This design was run with a modified .lib file in place of the original IHP SG13G2 PDK's. Gate delays, capacitances and power were changed (see the excerpt below), so these are not the results of the original IHP SG13G2. The PDK's .lef, .gds and wire RC files are unchanged.

$ cat src/rtl/uart_tx_fifo.sv
// uart_tx_fifo
//   UART transmitter fed by a small FIFO. Each frame carries its own
//   configuration: data length 5..8, parity none/odd/even, 1 or 2 stop bits
//   and a clocks-per-bit divisor. Queued bytes are sent back-to-back.
//
// Ports
//   i_clk, i_rst          clock, synchronous active-high reset
//   i_tx_valid/o_tx_ready byte write handshake (o_tx_ready = FIFO not full)
//   i_tx_data             byte to send (bits above the data length ignored)
//   i_data_len            00..11 -> 5..8 data bits
//   i_parity_type         00/11 none, 01 odd, 10 even
//   i_stop_bits           0 one, 1 two stop bits
//   i_baud_div            clocks per bit, values below 2 act as 2
//   o_data_tx             serial line, idles high
//   o_active_flag         high while a frame is in progress
//   o_done_flag           one-cycle pulse on the last cycle of each frame
//   o_fifo_count          entries currently queued
module uart_tx_fifo #(
    parameter int FIFO_DEPTH = 4,
    parameter int DIV_WIDTH  = 16
) (
    input  logic                          i_clk,
    input  logic                          i_rst,
    input  logic                          i_tx_valid,
    output logic                          o_tx_ready,
    input  logic [7:0]                    i_tx_data,
    input  logic [1:0]                    i_data_len,
    input  logic [1:0]                    i_parity_type,
    input  logic                          i_stop_bits,
    input  logic [DIV_WIDTH-1:0]          i_baud_div,
    output logic                          o_data_tx,
    output logic                          o_active_flag,
    output logic                          o_done_flag,
    output logic [$clog2(FIFO_DEPTH):0]   o_fifo_count
);
    localparam int AW = $clog2(FIFO_DEPTH);
    localparam int CW = AW + 1;

    typedef enum logic [2:0] {
        S_IDLE, S_START, S_DATA, S_PARITY, S_STOP1, S_STOP2
    } state_t;

    // FIFO storage
    logic [7:0]           r_mem [FIFO_DEPTH];
    logic [AW-1:0]        r_wptr, r_rptr;
    logic [CW-1:0]        r_count;

    // Frame state, all latched at pop time
    state_t               r_state, w_next;
    logic [7:0]           r_shift;
    logic [2:0]           r_len_m1;
    logic [2:0]           r_bitidx;
    logic                 r_par_en, r_par_bit, r_two_stop;
    logic [DIV_WIDTH-1:0] r_div, r_bitcnt;

    logic                 w_push, w_pop, w_done, w_bit_end, w_not_empty;
    logic [7:0]           w_mask;

    assign w_not_empty   = (r_count != '0);
    // Ready comes from the registered count only; a pop in the same cycle
    // does not open the FIFO until the next cycle.
    assign o_tx_ready    = (r_count != CW'(FIFO_DEPTH));
    assign w_push        = i_tx_valid && o_tx_ready;
    assign w_bit_end     = (r_bitcnt == r_div - 1'b1);
    assign w_mask        = 8'hFF >> (2'd3 - i_data_len);
    assign o_active_flag = (r_state != S_IDLE);
    assign o_done_flag   = w_done;
    assign o_fifo_count  = r_count;

    // Next state, pop request and frame-done pulse
    always_comb begin
        w_next = r_state;
        w_pop  = 1'b0;
        w_done = 1'b0;
        case (r_state)
            S_IDLE:   if (w_not_empty) begin
                          w_pop  = 1'b1;
                          w_next = S_START;
                      end
            S_START:  if (w_bit_end) w_next = S_DATA;
            S_DATA:   if (w_bit_end && r_bitidx == r_len_m1)
                          w_next = r_par_en ? S_PARITY : S_STOP1;
            S_PARITY: if (w_bit_end) w_next = S_STOP1;
            S_STOP1, S_STOP2: begin
                if (w_bit_end) begin
                    if (r_state == S_STOP1 && r_two_stop) begin
                        w_next = S_STOP2;
                    end else begin
                        w_done = 1'b1;
                        // Chain straight into the next frame when data waits
                        if (w_not_empty) begin
                            w_pop  = 1'b1;
                            w_next = S_START;
                        end else begin
                            w_next = S_IDLE;
                        end
                    end
                end
            end
            default:  w_next = S_IDLE;
        endcase
    end

    // Line driver decoded from registered state
    always_comb begin
        o_data_tx = 1'b1;
        case (r_state)
            S_START:  o_data_tx = 1'b0;
            S_DATA:   o_data_tx = r_shift[0];
            S_PARITY: o_data_tx = r_par_bit;
            default:  o_data_tx = 1'b1;
        endcase
    end

    // FIFO data array: no reset needed, pointers define validity
    always_ff @(posedge i_clk) begin
        if (w_push) r_mem[r_wptr] <= i_tx_data;
    end

    always_ff @(posedge i_clk) begin
        if (i_rst) begin
            r_wptr     <= '0;
            r_rptr     <= '0;
            r_count    <= '0;
            r_state    <= S_IDLE;
            r_shift    <= '0;
            r_len_m1   <= 3'd7;
            r_bitidx   <= '0;
            r_par_en   <= 1'b0;
            r_par_bit  <= 1'b0;
            r_two_stop <= 1'b0;
            r_div      <= DIV_WIDTH'(2);
            r_bitcnt   <= '0;
        end else begin
            r_state <= w_next;

            if (w_push) r_wptr <= r_wptr + 1'b1;
            if (w_pop)  r_rptr <= r_rptr + 1'b1;
            case ({w_push, w_pop})
                2'b10:   r_count <= r_count + 1'b1;
                2'b01:   r_count <= r_count - 1'b1;
                default: r_count <= r_count;
            endcase

            if (w_pop) begin
                r_shift    <= r_mem[r_rptr];
                r_len_m1   <= 3'd4 + {1'b0, i_data_len};
                r_par_en   <= (i_parity_type == 2'b01) || (i_parity_type == 2'b10);
                // Even parity bit is the XOR of the enabled bits; odd inverts it
                r_par_bit  <= (^(r_mem[r_rptr] & w_mask)) ^ (i_parity_type == 2'b01);
                r_two_stop <= i_stop_bits;
                r_div      <= (i_baud_div < DIV_WIDTH'(2)) ? DIV_WIDTH'(2) : i_baud_div;
                r_bitcnt   <= '0;
                r_bitidx   <= '0;
            end else if (r_state == S_IDLE) begin
                r_bitcnt <= '0;
            end else if (w_bit_end) begin
                r_bitcnt <= '0;
                if (r_state == S_DATA) begin
                    r_shift  <= r_shift >> 1;
                    r_bitidx <= r_bitidx + 1'b1;
                end
            end else begin
                r_bitcnt <= r_bitcnt + 1'b1;
            end
        end
    end
endmodule

$ cat config.mk
export PLATFORM = ihp-sg13g2
export DESIGN_NAME = uart_tx_fifo
export DESIGN_NICKNAME = d
export VERILOG_FILES = /design/src/rtl/uart_tx_fifo.sv
export SDC_FILE = /design/constraint.sdc
export NUM_CORES = 1
export LEC_CHECK = 0
export ABC_AREA = 1
export BUFFER_PORTS_ARGS = -buffer_cell sg13g2_buf_4
export CORE_MARGIN = 25
export CORE_UTILIZATION = 30
export DETAILED_ROUTE_END_ITERATION = 10
export LIB_FILES = /design/modified/sg13g2_stdcell_typ_1p20V_25C.lib
export PLACE_DENSITY = 0.53
export SYNTH_ARGS = -nofsm -noshare
export SYNTH_HDL_FRONTEND = slang
export SYNTH_SLANG_ARGS = --single-unit
$ cat constraint.sdc
create_clock -name i_clk -period 5.1 [get_ports i_clk]
set_input_delay 0.255 -clock i_clk [delete_from_list [all_inputs] [get_ports i_clk]]
set_output_delay 0.255 -clock i_clk [all_outputs]
set_load 0.03 [all_outputs]
$ cat ihp-sg13g2_excerpts/config.mk
# Some lines of ihp-sg13g2/config.mk
# The design's config.mk overrides what is set with ?=.
export DONT_USE_CELLS += \
sg13g2_lgcp_1 \
sg13g2_sighold \
sg13g2_slgcp_1 \
sg13g2_dfrbp_2
export CORE_MARGIN ?= 17.5
export PLACE_DENSITY ?= 0.65
export MIN_ROUTING_LAYER    ?= Metal2
export MAX_ROUTING_LAYER    ?= Metal5
$ cat ihp-sg13g2_excerpts/tech.lef
# Some lines of ihp-sg13g2/lef/sg13g2_tech.lef
LAYER Metal2
  TYPE ROUTING ;
  DIRECTION VERTICAL ;
  PITCH 0.48 ;
  WIDTH 0.20 ;
END Metal2
LAYER Metal3
  TYPE ROUTING ;
  DIRECTION HORIZONTAL ;
  PITCH 0.42 ;
  WIDTH 0.20 ;
END Metal3
LAYER Metal4
  TYPE ROUTING ;
  DIRECTION VERTICAL ;
  PITCH 0.48 ;
  WIDTH 0.20 ;
END Metal4
LAYER Metal5
  TYPE ROUTING ;
  DIRECTION HORIZONTAL ;
  PITCH 0.42 ;
  WIDTH 0.20 ;
END Metal5
# Some lines of ihp-sg13g2/lef/sg13g2_stdcell.lef
SITE CoreSite
  CLASS CORE ;
  SIZE 0.48 BY 3.78 ;
END CoreSite
$ cat ihp-sg13g2_excerpts/setRC.tcl
# Some lines of ihp-sg13g2/setRC.tcl
# kohm/um and pF/um, for estimates until the routed wires are extracted.
set_layer_rc -layer Metal2 -resistance 2.53519E-03 -capacitance 1.69121E-04
set_layer_rc -layer Metal3 -resistance 1.54329E-03 -capacitance 1.82832E-04
set_layer_rc -layer Metal4 -resistance 6.31424E-04 -capacitance 1.66454E-04
set_layer_rc -layer Metal5 -resistance 6.84051E-04 -capacitance 8.57431E-05
set_wire_rc -signal -resistance 2.07259E-03 -capacitance 1.73072E-04
set_wire_rc -clock -resistance 2.48603E-03 -capacitance 1.44812E-04
$ cat ihp-sg13g2_excerpts/modified/cells.lib
/* Modified .lib (not the original IHP SG13G2 values) */
/* Excerpt of the modified library that the flow read. Cells: for some kinds of gate, the type with
   the most instances after synthesis. Some cells of the worst setup path after layout are included.
   Some of that path's arcs have their delay table, with only the index points near the path's slews
   and loads. Where several tables fit an arc's edges, the slowest sets its delay; tables that set
   no delay on this path are left out. Further tables are examples, with their first few index
   points only. Other cells, attributes and tables are omitted. */
/* /design/modified/sg13g2_stdcell_typ_1p20V_25C.lib (modified) */
library (sg13g2_stdcell_typ_1p20V_25C) {
  delay_model : table_lookup;
  capacitive_load_unit (1,pf);
  leakage_power_unit : "1pW";
  time_unit : "1ns";
  voltage_unit : "1V";
  nom_voltage : 1.2;
  power_lut_template (POWER_7x7ds1) {
    variable_1 : input_transition_time;
    variable_2 : total_output_net_capacitance;
  }
  lu_table_template (TIMING_DELAY_7x7ds1) {
    variable_1 : input_net_transition;
    variable_2 : total_output_net_capacitance;
  }
  power_lut_template (passive_POWER_7x1ds1) {
    variable_1 : input_transition_time;
  }
  cell (sg13g2_a21oi_1) {
    area : 9.072;
    cell_leakage_power : 73.2653;
    pin (Y) {
      direction : "output";
      function : "!((A1*A2)+B1)";
      timing () {
        related_pin : "B1";
        timing_sense : negative_unate;
        timing_type : combinational;
        when : "(A1 * !A2)";
        cell_fall (TIMING_DELAY_7x7ds1) {
          index_1 ("0.0186, 0.0966, 0.174");
          index_2 ("0.001, 0.0234");
          values ( \
            "0.0207028, 0.0691484", \
            "0.0409651, 0.112086", \
            "0.0517474, 0.144168" \
          );
        }
      }
    }
    pin (A1) {
      direction : "input";
      capacitance : 0.0030742;
    }
    pin (A2) {
      direction : "input";
      capacitance : 0.00311048;
    }
    pin (B1) {
      direction : "input";
      capacitance : 0.00293586;
    }
  }
  cell (sg13g2_and4_1) {
    area : 14.5152;
    cell_leakage_power : 101.779;
    pin (X) {
      direction : "output";
      function : "(A*B*C*D)";
      timing () {
        related_pin : "A";
        timing_sense : positive_unate;
        timing_type : combinational;
        cell_rise (TIMING_DELAY_7x7ds1) {
          index_1 ("0.0186, 0.0966, 0.174");
          index_2 ("0.001, 0.0234, 0.039");
          values ( \
            "0.128575, 0.222214, 0.273706", \
            "0.162562, 0.256977, 0.308377", \
            "0.19032, 0.285771, 0.337514" \
          );
        }
      }
    }
    pin (A) {
      direction : "input";
      capacitance : 0.00194321;
    }
    pin (B) {
      direction : "input";
      capacitance : 0.00204655;
    }
    pin (C) {
      direction : "input";
      capacitance : 0.00204278;
    }
    pin (D) {
      direction : "input";
      capacitance : 0.0020493;
    }
  }
  cell (sg13g2_buf_1) {
    area : 7.2576;
    cell_leakage_power : 65.087;
    pin (X) {
      direction : "output";
      function : "A";
      timing () {
        related_pin : "A";
        timing_sense : positive_unate;
        timing_type : combinational;
        cell_fall (TIMING_DELAY_7x7ds1) {
          index_1 ("0.0186, 0.0966, 0.174, 0.3294");
          index_2 ("0.0234, 0.039, 0.0648");
          values ( \
            "0.106812, 0.141346, 0.198166", \
            "0.140715, 0.175314, 0.23218", \
            "0.161829, 0.196537, 0.253554", \
            "0.192643, 0.227256, 0.284337" \
          );
        }
      }
    }
    pin (A) {
      direction : "input";
      capacitance : 0.00205968;
    }
  }
  cell (sg13g2_dfrbpq_1) {
    area : 48.9888;
    cell_leakage_power : 301.204;
    pin (Q) {
      direction : "output";
      function : "IQ";
      timing () {
        related_pin : "CLK";
        timing_sense : non_unate;
        timing_type : rising_edge;
        cell_fall (TIMING_DELAY_7x7ds1) {
          index_1 ("0.0186, 0.0966");
          index_2 ("0.001, 0.0234");
          values ( \
            "0.182056, 0.246759", \
            "0.226435, 0.291287" \
          );
        }
      }
    }
    pin (CLK) {
      direction : "input";
      capacitance : 0.00252041;
      internal_power () {
        rise_power (passive_POWER_7x1ds1) {
          index_1 ("0.0186, 0.0966");
          values ( \
            "0.0180063, 0.0173766" \
          );
        }
      }
    }
    pin (D) {
      direction : "input";
      capacitance : 0.00129185;
    }
    pin (RESET_B) {
      direction : "input";
      capacitance : 0.00462886;
    }
    ff (IQ,IQN) {
      clear : "RESET_B'";
      clocked_on : "CLK";
      next_state : "D";
    }
  }
  cell (sg13g2_inv_1) {
    area : 5.4432;
    cell_leakage_power : 44.7323;
    pin (Y) {
      direction : "output";
      function : "!(A)";
    }
    pin (A) {
      direction : "input";
      capacitance : 0.00215059;
    }
  }
  cell (sg13g2_inv_2) {
    area : 7.2576;
    pin (Y) {
      direction : "output";
      function : "!(A)";
      timing () {
        related_pin : "A";
        timing_sense : negative_unate;
        timing_type : combinational;
        cell_rise (TIMING_DELAY_7x7ds1) {
          index_1 ("0.174, 0.3294");
          index_2 ("0.001, 0.0468, 0.078");
          values ( \
            "0.0367806, 0.142493, 0.187331", \
            "0.0449221, 0.188757, 0.245245" \
          );
        }
      }
    }
    pin (A) {
      direction : "input";
      capacitance : 0.00425616;
    }
  }
  cell (sg13g2_nand2_1) {
    area : 7.2576;
    cell_leakage_power : 31.6858;
    pin (Y) {
      direction : "output";
      function : "!(A*B)";
      internal_power () {
        related_pin : "B";
        rise_power (POWER_7x7ds1) {
          index_1 ("0.0186, 0.0966");
          index_2 ("0.001, 0.0234");
          values ( \
            "0.00262787, 0.00282663", \
            "0.00242235, 0.00264324" \
          );
        }
      }
    }
    pin (A) {
      direction : "input";
      capacitance : 0.0026262;
    }
    pin (B) {
      direction : "input";
      capacitance : 0.00271009;
    }
  }
  cell (sg13g2_nand3_1) {
    area : 9.072;
    pin (Y) {
      direction : "output";
      function : "!(A*B*C)";
      timing () {
        related_pin : "A";
        timing_sense : negative_unate;
        timing_type : combinational;
        cell_fall (TIMING_DELAY_7x7ds1) {
          index_1 ("0.0186, 0.0966, 0.174");
          index_2 ("0.001, 0.0234");
          values ( \
            "0.038658, 0.158614", \
            "0.0610901, 0.191031", \
            "0.0753572, 0.22205" \
          );
        }
      }
    }
    pin (A) {
      direction : "input";
      capacitance : 0.00262059;
    }
    pin (B) {
      direction : "input";
      capacitance : 0.00273864;
    }
    pin (C) {
      direction : "input";
      capacitance : 0.00271104;
    }
  }
  cell (sg13g2_nor2_1) {
    area : 7.2576;
    cell_leakage_power : 48.9249;
    pin (Y) {
      direction : "output";
      function : "!(A+B)";
    }
    pin (A) {
      direction : "input";
      capacitance : 0.00234132;
    }
    pin (B) {
      direction : "input";
      capacitance : 0.00224768;
    }
  }
  cell (sg13g2_nor2_2) {
    area : 10.8864;
    pin (Y) {
      direction : "output";
      function : "!(A+B)";
      timing () {
        related_pin : "A";
        timing_sense : negative_unate;
        timing_type : combinational;
        cell_rise (TIMING_DELAY_7x7ds1) {
          index_1 ("0.0186, 0.0966");
          index_2 ("0.001, 0.0234, 0.039");
          values ( \
            "0.0449098, 0.121071, 0.172778", \
            "0.07151, 0.156064, 0.208678" \
          );
        }
      }
    }
    pin (A) {
      direction : "input";
      capacitance : 0.00446856;
    }
    pin (B) {
      direction : "input";
      capacitance : 0.00431533;
    }
  }
  cell (sg13g2_o21ai_1) {
    area : 9.072;
    cell_leakage_power : 55.7216;
    pin (Y) {
      direction : "output";
      function : "!((A1+A2)*B1)";
      timing () {
        related_pin : "A2";
        timing_sense : negative_unate;
        timing_type : combinational;
        cell_rise (TIMING_DELAY_7x7ds1) {
          index_1 ("0.0966, 0.174");
          index_2 ("0.001, 0.0234");
          values ( \
            "0.120419, 0.345229", \
            "0.148703, 0.392909" \
          );
        }
      }
      internal_power () {
        related_pin : "B1";
        rise_power (POWER_7x7ds1) {
          index_1 ("0.0186, 0.0966");
          index_2 ("0.001, 0.0234");
          values ( \
            "0.00243386, 0.00317192", \
            "0.00221345, 0.00283272" \
          );
        }
      }
    }
    pin (A1) {
      direction : "input";
      capacitance : 0.00380985;
    }
    pin (A2) {
      direction : "input";
      capacitance : 0.00377488;
    }
    pin (B1) {
      direction : "input";
      capacitance : 0.00362688;
    }
  }
  cell (sg13g2_tiehi) {
    area : 7.2576;
    cell_leakage_power : 36.001;
    pin (L_HI) {
      direction : "output";
      function : "1";
    }
  }
  cell (sg13g2_xnor2_1) {
    area : 14.5152;
    cell_leakage_power : 159.709;
    pin (Y) {
      direction : "output";
      function : "!(A^B)";
      timing () {
        related_pin : "B";
        timing_sense : positive_unate;
        timing_type : combinational;
        when : "A";
        cell_fall (TIMING_DELAY_7x7ds1) {
          index_1 ("0.0186, 0.0966");
          index_2 ("0.001, 0.0234");
          values ( \
            "0.0654653, 0.148503", \
            "0.0946018, 0.179835" \
          );
        }
      }
    }
    pin (A) {
      direction : "input";
      capacitance : 0.00590288;
    }
    pin (B) {
      direction : "input";
      capacitance : 0.00534273;
    }
  }
}
(results with the modified .lib)
* Cells and area after synthesis, for the excerpt's cell types *
instances and area
  cell              count  area (um^2)
  nand2_1           163    1,183.0
  dfrbpq_1          92     4,507.0
  inv_1             88     479.0
  o21ai_1           55     499.0
  a21oi_1           52     471.7
  nand3_1           37     335.7
  nor2_1            33     239.5
  xnor2_1           18     261.3
  buf_1             15     108.9
  nor2_2            9      98.0
  inv_2             2      14.5
  and4_1            1      14.5
  tiehi             1      7.3
  other types (17)  71     818.0
  all cells         637    9,037.2

* Slew, load and delay along the final worst setup path *
Loads are pin plus wire capacitance. Wire resistance can move a delay away from a plain table lookup.

start of the path
  path type = register -> register
  launch clock arrival = 0.2832 ns

arcs
  cell      arc     edges       wire delay to the input (ns)  input transition (ns)  fanout  load capacitance (pF)  arc delay (ns)
  dfrbpq_1  CLK->Q  rise->fall  0.0000                        0.0271                 4       0.0147                 0.2265
  nor2_2    A->Y    fall->rise  0.0001                        0.0629                 3       0.0104                 0.0941
  nand4_1   A->Y    rise->fall  0.0001                        0.0747                 5       0.0216                 0.2161
  nor2_2    B->Y    fall->rise  0.0002                        0.2318                 2       0.0074                 0.1126
  nand4_1   A->Y    rise->fall  0.0001                        0.0915                 3       0.0123                 0.1538
  nor2_2    B->Y    fall->rise  0.0001                        0.1484                 3       0.0109                 0.1140
  nand4_1   A->Y    rise->fall  0.0001                        0.0922                 4       0.0178                 0.1944
  inv_2     A->Y    fall->rise  0.0002                        0.1976                 2       0.0070                 0.0525
  nand3_1   A->Y    rise->fall  0.0000                        0.0435                 1       0.0064                 0.0756
  xnor2_1   B->Y    fall->fall  0.0000                        0.0702                 1       0.0049                 0.0994
  nor2_2    A->Y    fall->rise  0.0000                        0.0482                 3       0.0120                 0.0941
  nand3_1   A->Y    rise->fall  0.0002                        0.0814                 2       0.0093                 0.1043
  nand2_2   A->Y    fall->rise  0.0001                        0.0918                 3       0.0160                 0.0588
  nand2_2   A->Y    rise->fall  0.0003                        0.0491                 8       0.0361                 0.1045
  buf_1     A->X    fall->fall  0.0005                        0.1052                 8       0.0363                 0.1712
  buf_1     A->X    fall->fall  0.0008                        0.1168                 7       0.0319                 0.1650
  buf_1     A->X    fall->fall  0.0005                        0.1040                 8       0.0332                 0.1642
  buf_1     A->X    fall->fall  0.0004                        0.1076                 7       0.0303                 0.1588
  o21ai_1   A2->Y   fall->rise  0.0001                        0.0988                 1       0.0048                 0.1589
  a21oi_1   B1->Y   rise->fall  0.0000                        0.1252                 1       0.0033                 0.0532

end of the path
  arrival = 2.8592 ns
  required time = 5.2408 ns
  setup slack = 2.3816 ns

(results with the modified .lib)
==> impl_results.md <==
* Status: finished, violations left
* Failing checks: max-fanout violations
* Antenna-violating nets left at 0
* Total wire length at 15.5 mm
* Number of I/O pins at 39
* Drt via density at 5.13
* Max-fanout violation count at 1
* Most frequent cells in the layout: 163 x nand2_1, 92 x dfrbpq_1, 92 x tiehi
* Mapped Cells at 637
* Area grow syn2layout at 21.2%
* Core area at 0.0294 mm²
* RSZ-0062 raised after global routing: no
* Synth Flop Type: dfrbpq_1
* Inst Count DP at between 700 and 800
* Most common cell after layout, fill and taps aside: nand2_1
* Final Setup Violations at 0
* Initial Util at 0.307
* Synth unique cells at 30
* Leakage power at about 730 nW
* PortBufs at 38
* Clk buf depth at 2
* GRT overflow at 0
* Slew Limit Fails at 0
* Worst-skew pair later-pin latency at 0.29 ns
* Startpoint Class: register
* Syn Area/Cell at 14.2 µm²
* Final Hold Fails at 0
* Overall Power at 3.59 mW
* Synth Warn # at 1
* Crit path max fanout at 8
* Pwr/cell area at between 300 and 400 mW/mm²
* Htree depth at 4
* Worst Max-Slew Pin Slew at 0.363 ns
* Vias in the first global route at 4223
* WS Path Type: reg2reg
* Data required, critical path at 5.24 ns
* FMAX at 368 MHz
* Die H at 224 µm
* Setup TNS at 0 ns
* Clock sink count at 92
* First-pass GRT wire length at 25.1 mm
* Seq/Total Area, Yosys at 0.499
* Hold-fix buffers, CTS at 0
* # DRC at 0
* Die area at 0.0500 mm²
* WL per Instance at 19.7 µm
* Critical Path AT at 2.86 ns
* Slew headroom at 0.855
* CTS tree: done
* Final #Nets at 820
* Tmin final at 2.72 ns
* Via count at 4055
* Finished Layout Cells at just under 800
* Share of cells above drive strength 1 at 0.0962
* Critical path endpoint category: register
* Post-cts sizing count at 0
* Final hold slack at 0.160 ns
* Fill count at approximately 1.9k
* Root Driver: buf_8
* Largest net degree at the start of global routing at 17
* CTS Buf Count at 17
* Type of the worst min-delay path: in2reg
* CTS clock-pin slew for the worst setup and hold paths at 0.03 ns
* Initial antenna violation count at 0
* Mapped cell area at 0.00904 mm²
* Setup bufs post-CTS at 0
* Max_cap viols at 0
* Diodes inserted at 0
* Row count at 45
* Global-route usage over all layers at 0.0435
* N_taps at 0
* First-pass DRT Iterations at 4
* Synth Register Bits at 92
* Final HPWL from detailed placement at approximately 12 mm
* DRT iter0 DRCs at 122
* Final estimated routing congestion in global placement at 0.506
* Final Cycle Share at 0.533
* Die Wd at 224 µm
* Clock Skews at 0.00691 ns
* VDD IR max at 12600 µV
-- critical path: stages (launching register included) --
cell	delay (ns)
dfrbpq_1	0.23
nor2_2	0.09
nand4_1	0.22
nor2_2	0.11
nand4_1	0.15
nor2_2	0.11
nand4_1	0.19
inv_2	0.05
nand3_1	0.08
xnor2_1	0.10
nor2_2	0.09
nand3_1	0.10
nand2_2	0.06
nand2_2	0.10
buf_1	0.17
buf_1	0.16
buf_1	0.16
buf_1	0.16
o21ai_1	0.16
a21oi_1	0.05
-- final cells by class --
type	instances	area [µm²]	share of cell area
clock buffers	21	786	0.0717
tie cells	92	668	0.0610
flip-flops and latches	92	4510	0.412
repair buffers	64	740	0.0676
multi-input cells	430	3740	0.342
inverters	91	504	0.0461
-- routing by layer --
layer	routed length [µm]	track usage	vias to the layer above	part of all wire
Metal4	126	0	0	0.0081
Metal1	-	-	2322	-
Metal5	0	0	-	0
Metal2	8160	0.0999	1705	0.53
Metal3	7250	0.0762	28	0.47
-- kinds of logic (layout without fill, tap and decap cells) --
logic type / count (synthesis) / after routing / synth area share
compound gates: 117 / 117 / 0.120
xor+xnor: 22 / 22 / 0.0353
buf+inv: 114 / 176 / 0.0861
flops: 92 / 92 / 0.499
other cells: 1 / 92 / 0.000803
simple gates: 291 / 291 / 0.259
-- flip-flops by register name, indices dropped and copies added (netlist names), 2 cells and up, named ones only --
signal / cells
r_mem: 32
r_state: 3
r_bitcnt: 16
r_bitidx: 3
r_rptr: 2
r_shift: 8
o_fifo_count: 3
r_div: 16
r_len_m1: 2
r_wptr: 2
-- through the flow --
step	instance area (µm²)	util	setup WS, ns
3_3_place_gp	10200	0.346	2.47
5_1_grt	10900	0.373	2.08
4_1_cts	10900	0.373	2.37
2_1_floorplan	9700	-	3.22
3_5_place_dp	10200	0.346	2.38
6_report	10900	0.373	2.38
-- where the power goes --
| part | internal (mW) | switching (mW) |
|---|---|---|
| logic | 0.343 | 0.406 |
| clock network | 0.503 | 0.205 |
| registers | 2.06 | 0.0769 |
-- path summary, 6_finish.rpt --
path / from / to / slack [ns] / cells past startpoint
setup / recovery: r_div[0] / r_div[9] / 2.38 / 19
hold / removal: i_baud_div[0] / r_div[0] / 0.16 / 3
setup reg to reg: r_div[0] / r_div[9] / 2.38 / 19
hold reg to reg: r_rptr[1] / r_rptr[1] / 0.33 / 2
-- synth_stat cells (all sizes together), types with 8 or more instances --
cell type | n | share of area
nand2 | 166 | 0.13
dfrbpq | 92 | 0.50
inv | 91 | 0.056
o21ai | 55 | 0.055
a21oi | 52 | 0.052
nor2 | 42 | 0.037
nand3 | 37 | 0.037
buf | 23 | 0.030
nor3 | 19 | 0.020
xnor2 | 18 | 0.029
a22oi | 9 | 0.011
nand2b | 8 | 0.0080
(Power assumes the default switching activity.)
